$ cat config.mk
export PLATFORM = asap7
export DESIGN_NAME = data_mem_arbiter
export DESIGN_NICKNAME = d
export VERILOG_FILES = /design/src/rtl/data_mem_arbiter.sv
export SDC_FILE = /design/constraint.sdc
export NUM_CORES = 1
export LEC_CHECK = 0
export BUFFER_PORTS_ARGS = -buffer_cell BUFx4_ASAP7_75t_R
export CAP_MARGIN = 20
export CORE_ASPECT_RATIO = 1.4
export CORE_MARGIN = 3
export CORE_UTILIZATION = 42
export CORNER = WC
export CTS_CLUSTER_SIZE = 14
export DETAILED_ROUTE_END_ITERATION = 8
export GPL_TIMING_DRIVEN = 0
export PLACE_DENSITY = 0.9
export SETUP_SLACK_MARGIN = 5.0
export SLEW_MARGIN = 30
export SYNTH_ARGS = -nofsm -noshare
export SYNTH_HDL_FRONTEND = slang
export SYNTH_SLANG_ARGS = --single-unit
$ cat constraint.sdc
# times in ps, capacitances in fF
create_clock -name clk -period 706 [get_ports clk]
set_input_delay 141.2 -clock clk [delete_from_list [all_inputs] [get_ports clk]]
set_output_delay 141.2 -clock clk [all_outputs]
set_load 2 [all_outputs]
$ cat src/rtl/data_mem_arbiter.sv
// Two-master round-robin arbiter in front of the single-port word data memory.
// Optional statistics counters are enabled with the DATA_MEM_ARB_STATS_EN macro.
module data_mem_arbiter #(
    parameter int unsigned ADDR_W   = 32,
    parameter int unsigned DATA_W   = 32,
    parameter int unsigned MAX_HOLD = 4
) (
    input  logic              clk,
    input  logic              rst,
    input  logic              req0,
    input  logic              we0,
    input  logic [ADDR_W-1:0] addr0,
    input  logic [DATA_W-1:0] wdata0,
    output logic [DATA_W-1:0] rdata0,
    output logic              ack0,
    input  logic              req1,
    input  logic              we1,
    input  logic [ADDR_W-1:0] addr1,
    input  logic [DATA_W-1:0] wdata1,
    output logic [DATA_W-1:0] rdata1,
    output logic              ack1,
    output logic              memWrite,
    output logic [ADDR_W-1:0] addr,
    output logic [DATA_W-1:0] writeData,
    input  logic [DATA_W-1:0] readData
`ifdef DATA_MEM_ARB_STATS_EN
    ,
    output logic [15:0]       waitCnt0,
    output logic [15:0]       waitCnt1,
    output logic [15:0]       grantSwitches
`endif
);

    localparam int unsigned HOLD_W = 4;
    localparam int unsigned STAT_W = 16;

    localparam logic [1:0] IDLE = 2'd0;
    localparam logic [1:0] OWN0 = 2'd1;
    localparam logic [1:0] OWN1 = 2'd2;

    logic [1:0]        state, state_n;
    logic              last_owner, last_owner_n;
    logic [HOLD_W-1:0] hold_cnt, hold_cnt_n;
    logic [HOLD_W:0]   hold_nxt;
    logic              own1, own_req, oth_req;
    logic [1:0]        oth_state;

    // State register
    always_ff @(posedge clk or negedge rst) begin
        if (!rst) begin
            state      <= IDLE;
            last_owner <= 1'b1;
            hold_cnt   <= '0;
        end else begin
            state      <= state_n;
            last_owner <= last_owner_n;
            hold_cnt   <= hold_cnt_n;
        end
    end

    // Grant decision and access routing
    always_comb begin
        state_n      = state;
        last_owner_n = last_owner;
        hold_cnt_n   = hold_cnt;
        hold_nxt     = (HOLD_W+1)'(hold_cnt) + (HOLD_W+1)'(1);
        own1         = 1'b0;
        own_req      = 1'b0;
        oth_req      = 1'b0;
        oth_state    = IDLE;
        ack0         = 1'b0;
        ack1         = 1'b0;
        rdata0       = '0;
        rdata1       = '0;
        memWrite     = 1'b0;
        addr         = '0;
        writeData    = '0;

        case (state)
            IDLE: begin
                if (req0 && req1) begin
                    state_n = last_owner ? OWN0 : OWN1;
                end else if (req0) begin
                    state_n = OWN0;
                end else if (req1) begin
                    state_n = OWN1;
                end
            end
            OWN0, OWN1: begin
                own1      = (state == OWN1);
                own_req   = own1 ? req1 : req0;
                oth_req   = own1 ? req0 : req1;
                oth_state = own1 ? OWN0 : OWN1;
                if (own_req) begin
                    if (own1) begin
                        ack1      = 1'b1;
                        addr      = addr1;
                        memWrite  = we1;
                        writeData = wdata1;
                        rdata1    = readData;
                    end else begin
                        ack0      = 1'b1;
                        addr      = addr0;
                        memWrite  = we0;
                        writeData = wdata0;
                        rdata0    = readData;
                    end
                    // Hold counter keeps counting while uncontended so a late rival is not starved
                    if (!oth_req) begin
                        hold_cnt_n = (hold_nxt >= (HOLD_W+1)'(MAX_HOLD)) ? HOLD_W'(MAX_HOLD)
                                                                          : hold_nxt[HOLD_W-1:0];
                    end else if (hold_nxt < (HOLD_W+1)'(MAX_HOLD)) begin
                        hold_cnt_n = hold_nxt[HOLD_W-1:0];
                    end else begin
                        state_n      = oth_state;
                        hold_cnt_n   = '0;
                        last_owner_n = own1;
                    end
                end else if (oth_req) begin
                    state_n      = oth_state;
                    hold_cnt_n   = '0;
                    last_owner_n = own1;
                end else begin
                    state_n      = IDLE;
                    hold_cnt_n   = '0;
                    last_owner_n = own1;
                end
            end
            default: begin
                state_n = IDLE;
            end
        endcase
    end

`ifdef DATA_MEM_ARB_STATS_EN
    localparam logic [STAT_W-1:0] STAT_MAX = '1;

    logic owner_swap;
    assign owner_swap = ((state == OWN0) && (state_n == OWN1)) ||
                        ((state == OWN1) && (state_n == OWN0));

    // Saturating wait and owner-switch counters
    always_ff @(posedge clk or negedge rst) begin
        if (!rst) begin
            waitCnt0      <= '0;
            waitCnt1      <= '0;
            grantSwitches <= '0;
        end else begin
            if (req0 && !ack0 && (waitCnt0 != STAT_MAX)) begin
                waitCnt0 <= waitCnt0 + STAT_W'(1);
            end
            if (req1 && !ack1 && (waitCnt1 != STAT_MAX)) begin
                waitCnt1 <= waitCnt1 + STAT_W'(1);
            end
            if (owner_swap && (grantSwitches != STAT_MAX)) begin
                grantSwitches <= grantSwitches + STAT_W'(1);
            end
        end
    end
`endif

endmodule
==> results.json, run 1 <==
{
  "rsz0062_at_grt": "false",
  "ys_warn_count": 1,
  "grt_pass1_wl_mm": 2.89,
  "dr.pass1.iters": 4,
  "post_route_cells_drive_above_1_share": 0.734,
  "clk_latency_ps": 64,
  "cts_setup_buffers": 0,
  "first_iter_violations": 66,
  "worstHoldPathType": "in2async",
  "crit_path_start_kind": "flop",
  "io_pins": 297,
  "finalWirelength_mm": 2.08,
  "ys_seq_area_frac": 0.0614,
  "antennaDiodeCount": 0,
  "syn-mean-instance-area_um2": 0.107,
  "dr_total_vias": 4509,
  "clkTransAtPathRegs_ps": 16,
  "areaGrowthSynthToFinish_pct": 89.3,
  "status": "complete, no violations",
  "ant_nets": 0,
  "num_rows": 40,
  "async_flop_share": 1.00,
  "fin_hold_ws_ps": 72.9,
  "die-height_um": 17.1,
  "slew-limit-headroom": 0.729,
  "worstSetupPathType": "reg2out",
  "finish.utilization": 0.823,
  "hpwl_mm": 1.94,
  "ys_seq_elements": 6,
  "gp_congestion": 0.580,
  "hold_buffers": 0,
  "worst_pin_slew_ps": 86.8,
  "grt_pass1_vias": 4539,
  "post_cts_resized": 0,
  "synth_ff_type": "DFFASRHQNx1",
  "nNetsFinal": 818,
  "h-tree-depth": 1,
  "fin_crit_sh": 0.834,
  "core_area_um2": 85.1,
  "start_util": 0.435,
  "cts_tree": "done",
  "final_hold_viol_count": 0,
  "synth_top_area_share": 0.236,
  "synth_largest_area_cell": "AND2x4",
  "worstSetupEndpointType": "output port",
  "total_leakage_power_nw": 1400,
  "worst_ep_arrival_time_ps": 448,
  "max_freq_ghz": 1.70,
  "gr-total-overflow": 0,
  "path_max_fanout": 10,
  "drv_cap": 0,
  "gr-usage-all-layers": 0.0998,
  "cp.required_ps": 565,
  "root_buffer": "BUFx4",
  "finalSetupTns_ps": 0,
  "yosysMostFrequentCell": "AO21x1",
  "final-max-slew-violation-count": 0,
  "netlist_instances": 346,
  "grt_max_degree": 11,
  "mappedNetlistArea_um2": 37.0,
  "powerDensity_nw_per_um2": 3760,
  "fin_crit_ps": 589,
  "vdd_drop_max_uv": 1510,
  "wl_per_cell_um": 2.85,
  "postLayoutCellArea_um2": 70.1,
  "clkSinkCount": 6,
  "die_area_um2": 238,
  "fillers": 470,
  "portBuffers": 296,
  "drc": 0,
  "via_per_inst": 6.18,
  "synth.distinct_cells": 27,
  "ys_top_cells_by_area": "AND2x4 24%, AO21x1 17%, AND2x2 16%",
  "placed_area_um2": 69.8,
  "synth_commonest_cells": "72 x AO21x1, 69 x AND2x2, 67 x AND3x1",
  "setup_viol": 0,
  "die_w_um": 13.9,
  "cts_max_path_buffers": 2,
  "clock_skew_ps": 1.29,
  "cts_buffers": 3
}
[path summary, 6_finish.rpt]
kind | from | to | slack [ps] | cells after the start
min in group clk | hold_cnt[1]$_DFFE_PN0P_ | hold_cnt[1]$_DFFE_PN0P_ | 105 | 1
worst max register to register | state[0]$_DFFE_PN0P_ | hold_cnt[2]$_DFFE_PN0P_ | 381 | 6
worst min register to register | hold_cnt[1]$_DFFE_PN0P_ | hold_cnt[1]$_DFFE_PN0P_ | 105 | 1
worst max-delay path | state[1]$_DFFE_PN0P_ | addr[23] | 117 | 8
worst min-delay path | rst | last_owner$_DFFE_PN1P_ | 73 | 1
max in group asynchronous | rst | last_owner$_DFFE_PN1P_ | 602 | 1
[cells in the final DEF, fill, tap and decap left out, types with 2 or more instances in the layout]
cell / count
TIEHIx1: 6
BUFx6f: 2
OAI22x1: 2
OA21x2: 3
NAND2x1: 6
AND2x2: 69
AND2x4: 60
BUFx3: 2
AND3x4: 2
AND4x1: 3
BUFx12f: 7
OAI21x1: 2
BUFx4: 299
AO21x1: 72
DFFASRHQNx1: 6
INVx1: 4
AND3x1: 67
BUFx2: 28
[worst max-delay path, cell delays in order, from the launching register on]
cell and delay [ps]:
DFFASRHQNx1 91, BUFx6f 41, INVx4 23, NAND2x1 20
BUFx3 40, BUFx2 51, AO21x1 42, AND2x4 29
BUFx4 41
[logic make-up after synthesis]
logic type                synth area share
AOI/OAI and AO/OA                    0.209
xor gates and xnor gates           0.00433
buffers and inverters                0.126
DFF                                 0.0614
other                              0.00118
and+or+nand+nor                      0.598
[area by class of cell]
type                            instances  area, um2  share of cell area
Multi-Input combinational cell        294       30.0               0.429
Inverter                                6      0.321             0.00458
Buffer                                 39       4.34              0.0620
Tie cell                                6      0.262             0.00374
Clock buffer                            3      0.306             0.00437
Tap cell                               80       2.33              0.0333
Sequential cell                         6       2.27              0.0324
Timing Repair Buffer                  296       30.2               0.431
[power breakdown]
group	internal (mW)	leakage [nW]	switching, mW
registers	0.0119	13.9	0.00405
logic	0.137	1380	0.101
clock network	0.00592	4.95	0.00266
total	0.154	1400	0.107
[routing by layer]
layer | vias to the layer above | routed length (um) | track usage
M1 | 1761 | - | -
M2 | 2148 | 512 | 0.146
M3 | 460 | 691 | 0.146
M4 | 140 | 607 | 0.144
M5 | 0 | 268 | 0.0759
M6 | 0 | 0 | 0
M7 | - | 0 | 0
[stage by stage]
stage | std cells | setup WS, ps | total power, mW
after floorplan | 351 | 244 | 0.177
after global placement | 727 | 144 | 0.254
after detailed placement | 727 | 144 | 0.256
after CTS | 730 | 116 | 0.265
after global routing | 730 | 103 | 0.274
final | 730 | 117 | 0.263
[registers in the layout, indices dropped and copies added, names as in the netlist]
name        count
state           2
hold_cnt        3
last_owner      1
Note: power is estimated with default switching activity, not from simulation.
==> inputs of run 2 (changes only) <==
Settings changed: CORE_UTILIZATION 42 to 35, PLACE_DENSITY 0.9 to 0.8.
Clock period 706 ps to 500 ps, I/O delays scaled along.
==> run 2 against run 1 <==
  * Cell count up 4.5%
  * Utilization down 6.1 points
  * The run now ends with negative setup slack unresolved
  * Setup slack worse by 130 ps
  * First-iteration DRC count up 53%
  * Critical path type unchanged
==> results.json, run 2 (synthesized netlist as in run 1, its figures left out) <==
{
  "status": "complete, but fails checks",
  "violations": "negative setup slack",
  "fin_crit_sh": 1.02,
  "drc": 0,
  "post_route_cells_drive_above_1_share": 0.744,
  "wl_per_cell_um": 2.94,
  "via_per_inst": 6.01,
  "io_pins": 297,
  "clkTransAtPathRegs_ps": 17,
  "cts_max_path_buffers": 2,
  "dr_total_vias": 4585,
  "final_hold_viol_count": 0,
  "cpPeakStageDelay_ps": 85,
  "die_w_um": 14.7,
  "drv_cap": 0,
  "worstSetupPathType": "reg2out",
  "hold_buffers": 0,
  "nNetsFinal": 843,
  "cts_tree": "done",
  "hpwl_mm": 1.92,
  "largestRegisters": "hold_cnt x3, state x2, last_owner x1",
  "root_buffer": "BUFx4",
  "core_area_um2": 103,
  "grt_max_degree": 11,
  "portBuffers": 296,
  "crit_chain": "BUFx6f, INVx6, AND3x4, OR2x6, BUFx12f, BUFx12f, AND2x4, BUFx6f",
  "setup_viol": 60,
  "clk_latency_ps": 64,
  "p_total_mw": 0.445,
  "h-tree-depth": 1,
  "antennaDiodeCount": 0,
  "dr.pass1.iters": 4,
  "die-height_um": 18.2,
  "largest_reg_flops": 3,
  "worstSetupEndpointType": "output port",
  "rsz0062_at_grt": "true",
  "path_max_fanout": 6,
  "first_iter_violations": 101,
  "gr-total-overflow": 0,
  "vdd_drop_max_uv": 1750,
  "areaGrowthSynthToFinish_pct": 111,
  "top_usage_layer": "M3",
  "cp.required_ps": 400,
  "total_leakage_power_nw": 1680,
  "finish.utilization": 0.762,
  "gr-usage-all-layers": 0.0940,
  "grt_pass1_vias": 4765,
  "top_register": "hold_cnt",
  "die_area_um2": 267,
  "finalWirelength_mm": 2.24,
  "powerDensity_nw_per_um2": 5690,
  "fin_crit_ps": 510,
  "m4_usage": 0.127,
  "start_util": 0.361,
  "grt_use_m2": 0.133,
  "worstHoldPathType": "in2async",
  "grt_pass1_wl_mm": 3.00,
  "grt_use_m3": 0.143,
  "num_rows": 44,
  "placed_area_um2": 70.0,
  "postLayoutCellArea_um2": 78.2,
  "ant_nets": 0,
  "final_common_cell": "BUFx4",
  "final_cell_mix": "239 x BUFx4, 76 x BUFx6f, 72 x AO21x1, 69 x AND2x2, 67 x AND3x1",
  "max_freq_ghz": 1.96,
  "crit_path_start_kind": "flop",
  "clock_skew_ps": 1.47,
  "worst_pin_slew_ps": 90.3,
  "worst_slack_ps": -9.98,
  "crit_slowest_cell": "DFFASRHQNx1",
  "clkSinkCount": 6,
  "worst_ep_arrival_time_ps": 410,
  "gp_congestion": 0.593,
  "final-max-slew-violation-count": 0,
  "slew-limit-headroom": 0.718,
  "cts_buffers": 3
}
-- run 2: cell count changes in the layout (fill, tap and decap cells not counted) --
cell,before,now
BUFx4f,0,16
OR2x6,0,1
BUFx2,28,12
INVx5,0,1
BUFx4,299,239
INVx6,0,1
BUFx3,2,3
BUFx12f,7,15
INVx4,1,2
BUFx6f,2,76
OR2x2,1,0
INVx2,1,0
-- run 2: repair_timing --
| action | in CTS | in global routing |
|---|---|---|
| setup endpoints to repair | 85 | 117 |
| gates resized for setup | 198 | 25 |
| pin swaps | 5 | 6 |
| gates cloned | 10 | 7 |
| setup buffers | 8 | 0 |
-- run 2: area by class of cell --
| class | count | area [um2] |
|---|---|---|
| plain buffers | 39 | 5.64 |
| tie cells | 6 | 0.262 |
| clock buffers | 3 | 0.306 |
| multi-input cells | 294 | 30.1 |
| well taps | 88 | 2.57 |
| inverters | 6 | 0.394 |
| fillers | 489 | 24.4 |
| flip-flops and latches | 6 | 2.27 |
| repair inverters | 2 | 0.175 |
| repair buffers | 319 | 36.5 |
-- run 2: worst paths after layout --
path	start	endpoint	slack [ps]	cells past startpoint
setup / recovery	state[1]$_DFFE_PN0P_	addr[5]	-10	8
hold / removal	rst	last_owner$_DFFE_PN1P_	32	1
setup reg to reg	state[1]$_DFFE_PN0P_	hold_cnt[2]$_DFFE_PN0P_	118	8
hold reg to reg	hold_cnt[1]$_DFFE_PN0P_	hold_cnt[1]$_DFFE_PN0P_	105	1
max in group asynchronous	rst	last_owner$_DFFE_PN1P_	437	1
min in group clk	req1	state[0]$_DFFE_PN0P_	88	3
-- run 2: per-layer routing --
| metal | routed length, um | vias to the layer above | part of all wire |
|---|---|---|---|
| M1 | - | 1811 | - |
| M7 | 0 | - | 0 |
| M5 | 307 | 2 | 0.14 |
| M2 | 570 | 2179 | 0.25 |
| M6 | 0 | 0 | 0 |
| M4 | 595 | 132 | 0.27 |
| M3 | 767 | 461 | 0.34 |
-- run 2: worst max-delay path: cells and delay by family (launching register included) --
| family | cells | cell delay, ps |
|---|---|---|
| buf+inv | 5 | 139 |
| simple gates | 3 | 116 |
| flops | 1 | 85 |
-- run 2: power breakdown --
part	leakage, nW	internal [mW]	switching, mW
clock	4.95	0.00836	0.00382
sequential	13.9	0.0168	0.00585
combinational	1660	0.247	0.162
total	1680	0.272	0.171
-- run 2: through the flow --
stage                     hold WS (ps)  setup slack (ps)  instances  setup TNS, ps
after floorplan                   57.2              83.3        351              0
after detailed placement           100              19.3        735              0
after global placement             100              19.8        735              0
after global routing              31.8             -19.2        763           -898
after CTS                         31.9             -10.9        756           -415
final                             31.9             -9.98        763           -347
==> inputs of run 3 (changes only) <==
Settings changed: CORE_UTILIZATION 35 to 39, PLACE_DENSITY 0.8 to 0.84, RECOVER_POWER set to 50.
Clock period 500 ps to 550 ps, I/O delays scaled along.
==> run 3 against run 2 <==
  * The run now ends clean
  * Total power down 21%
  * Clock power down 9%
  * Critical path depth down 1
  * Sequential share of layout area up 0.27 points
  * Cell count down 3.0%
  * Utilization up 2.5 points
  * Critical endpoint is now addr[27]
==> results.json, run 3 (synthesized netlist as in run 1, its figures left out) <==
{
  "largestRegisters": "hold_cnt x3, state x2, last_owner x1",
  "areaGrowthSynthToFinish_pct": 93.2,
  "via_per_inst": 6.16,
  "status": "complete, no violations",
  "cts_max_path_buffers": 2,
  "rsz0062_at_grt": "true",
  "grt_max_degree": 11,
  "root_buffer": "BUFx4",
  "max_freq_ghz": 1.86,
  "seqCellArea_um2": 2.27,
  "finalSetupTns_ps": 0,
  "first_iter_violations": 80,
  "setup_viol": 0,
  "hpwl_mm": 1.95,
  "final-max-slew-violation-count": 0,
  "rr_startpoint": "state[1]$_DFFE_PN0P_",
  "fillers": 518,
  "io_pins": 297,
  "rr_worst_depth": 7,
  "multiInputGateArea_um2": 30.2,
  "fin_crit_ps": 537,
  "clkTransAtPathRegs_ps": 17,
  "h-tree-depth": 1,
  "drv_cap": 0,
  "worstReg2RegEnd": "hold_cnt[2]$_DFFE_PN0P_",
  "drc": 0,
  "num_rows": 41,
  "path_max_fanout": 10,
  "cts_tree": "done",
  "worst_pin_slew_ps": 89.3,
  "antennaDiodeCount": 0,
  "die_area_um2": 250,
  "clkSinkCount": 6,
  "r2r_setup_slack_ps": 180,
  "crit_path_start_kind": "flop",
  "worst_ep_arrival_time_ps": 427,
  "fin_crit_sh": 0.977,
  "portBuffers": 296,
  "gr-usage-all-layers": 0.0963,
  "worstSetupEndpointType": "output port",
  "final_common_cell": "BUFx4",
  "powerDensity_nw_per_um2": 4900,
  "worstHoldPathType": "in2async",
  "gp_congestion": 0.565,
  "largest_reg_flops": 3,
  "clock_skew_ps": 1.88,
  "start_util": 0.408,
  "nNetsFinal": 826,
  "clk_latency_ps": 64,
  "cts_buffers": 3,
  "final_cell_mix": "299 x BUFx4, 72 x AO21x1, 69 x AND2x2, 67 x AND3x1, 60 x AND2x4",
  "pre_cts_slack_ps": 49.4,
  "vdd_drop_max_uv": 2030,
  "worstSetupPathType": "reg2out",
  "total_leakage_power_nw": 1430,
  "final_hold_viol_count": 0,
  "grt_pass1_vias": 4499,
  "post_route_cells_drive_above_1_share": 0.739,
  "slew-limit-headroom": 0.721,
  "finalWirelength_mm": 2.12,
  "worst_slack_ps": 12.5,
  "top_register": "hold_cnt",
  "wl_per_cell_um": 2.87,
  "dr.pass1.iters": 4,
  "hold_buffers": 0,
  "cp.required_ps": 440,
  "ant_nets": 0,
  "core_area_um2": 90.9,
  "gr-total-overflow": 0,
  "grt_pass1_wl_mm": 2.85,
  "die_w_um": 14.2,
  "dr_total_vias": 4558,
  "die-height_um": 17.5
}
## run 3: cell types whose count changed in the layout (fill, tap and decap cells not counted), sizes merged
cell,delta
BUF,-15
INV,-2
## run 3: what timing repair did
item	4_1_cts	5_1_grt
setup buffers	3	3
pin swaps	1	1
setup endpoints to repair	60	60
gates resized for setup	15	16
cloned	1	1
## run 3: layer usage
metal / GRT usage / up-vias / wire length [um]
M7: 0 / - / 0
M6: 0 / 0 / 0
M5: 0.0679 / 0 / 259
M4: 0.145 / 138 / 676
M3: 0.139 / 472 / 685
M2: 0.141 / 2171 / 502
M1: - / 1777 / -
## run 3: final cells by class
class / instances / share of cell area
timing repair buffer: 304 / 0.432
multi-input combinational: 294 / 0.422
buffer: 39 / 0.0675
tap: 82 / 0.0334
sequential: 6 / 0.0318
inverter: 6 / 0.00571
clock buffer: 3 / 0.00428
tie: 6 / 0.00367
## run 3: worst max path at each step
stage / slack (ps) / to / cells past startpoint / startpoint
final: 13 / addr[27] / 7 / state[1]$_DFFE_PN0P_
after global placement: 51 / addr[6] / 7 / req1
after CTS: 6 / addr[26] / 8 / state[0]$_DFFE_PN0P_
after floorplan: 123 / addr[0] / 7 / state[1]$_DFFE_PN0P_
after detailed placement: 49 / addr[26] / 7 / req1
after global routing: 0.7 / addr[26] / 8 / state[1]$_DFFE_PN0P_
## run 3: critical path, cell delays in order (launching register included)
cell	delay, ps
DFFASRHQNx1	93
BUFx6f	40
AND3x4	46
OR2x6	45
BUFx4f	34
BUFx12f	32
AND2x4	30
BUFx4	42
## run 3: where the power goes
group          switching [mW]  internal (mW)
logic                   0.133          0.184
registers             0.00526         0.0153
clock network         0.00346        0.00760
## run 3: stage by stage
stage / power [mW] / instances / hold slack [ps] / cell area [um2] / utilization
finish: 0.350 / 740 / 42.6 / 71.5 / 0.787
global route: 0.365 / 740 / 42.1 / 71.5 / 0.787
CTS: 0.347 / 736 / 43.1 / 70.9 / 0.780
detailed placement: 0.329 / 729 / 103 / 69.9 / 0.769
global placement: 0.326 / 729 / 101 / 69.9 / 0.769
floorplan: 0.227 / 351 / 67.2 / 37.3 / -
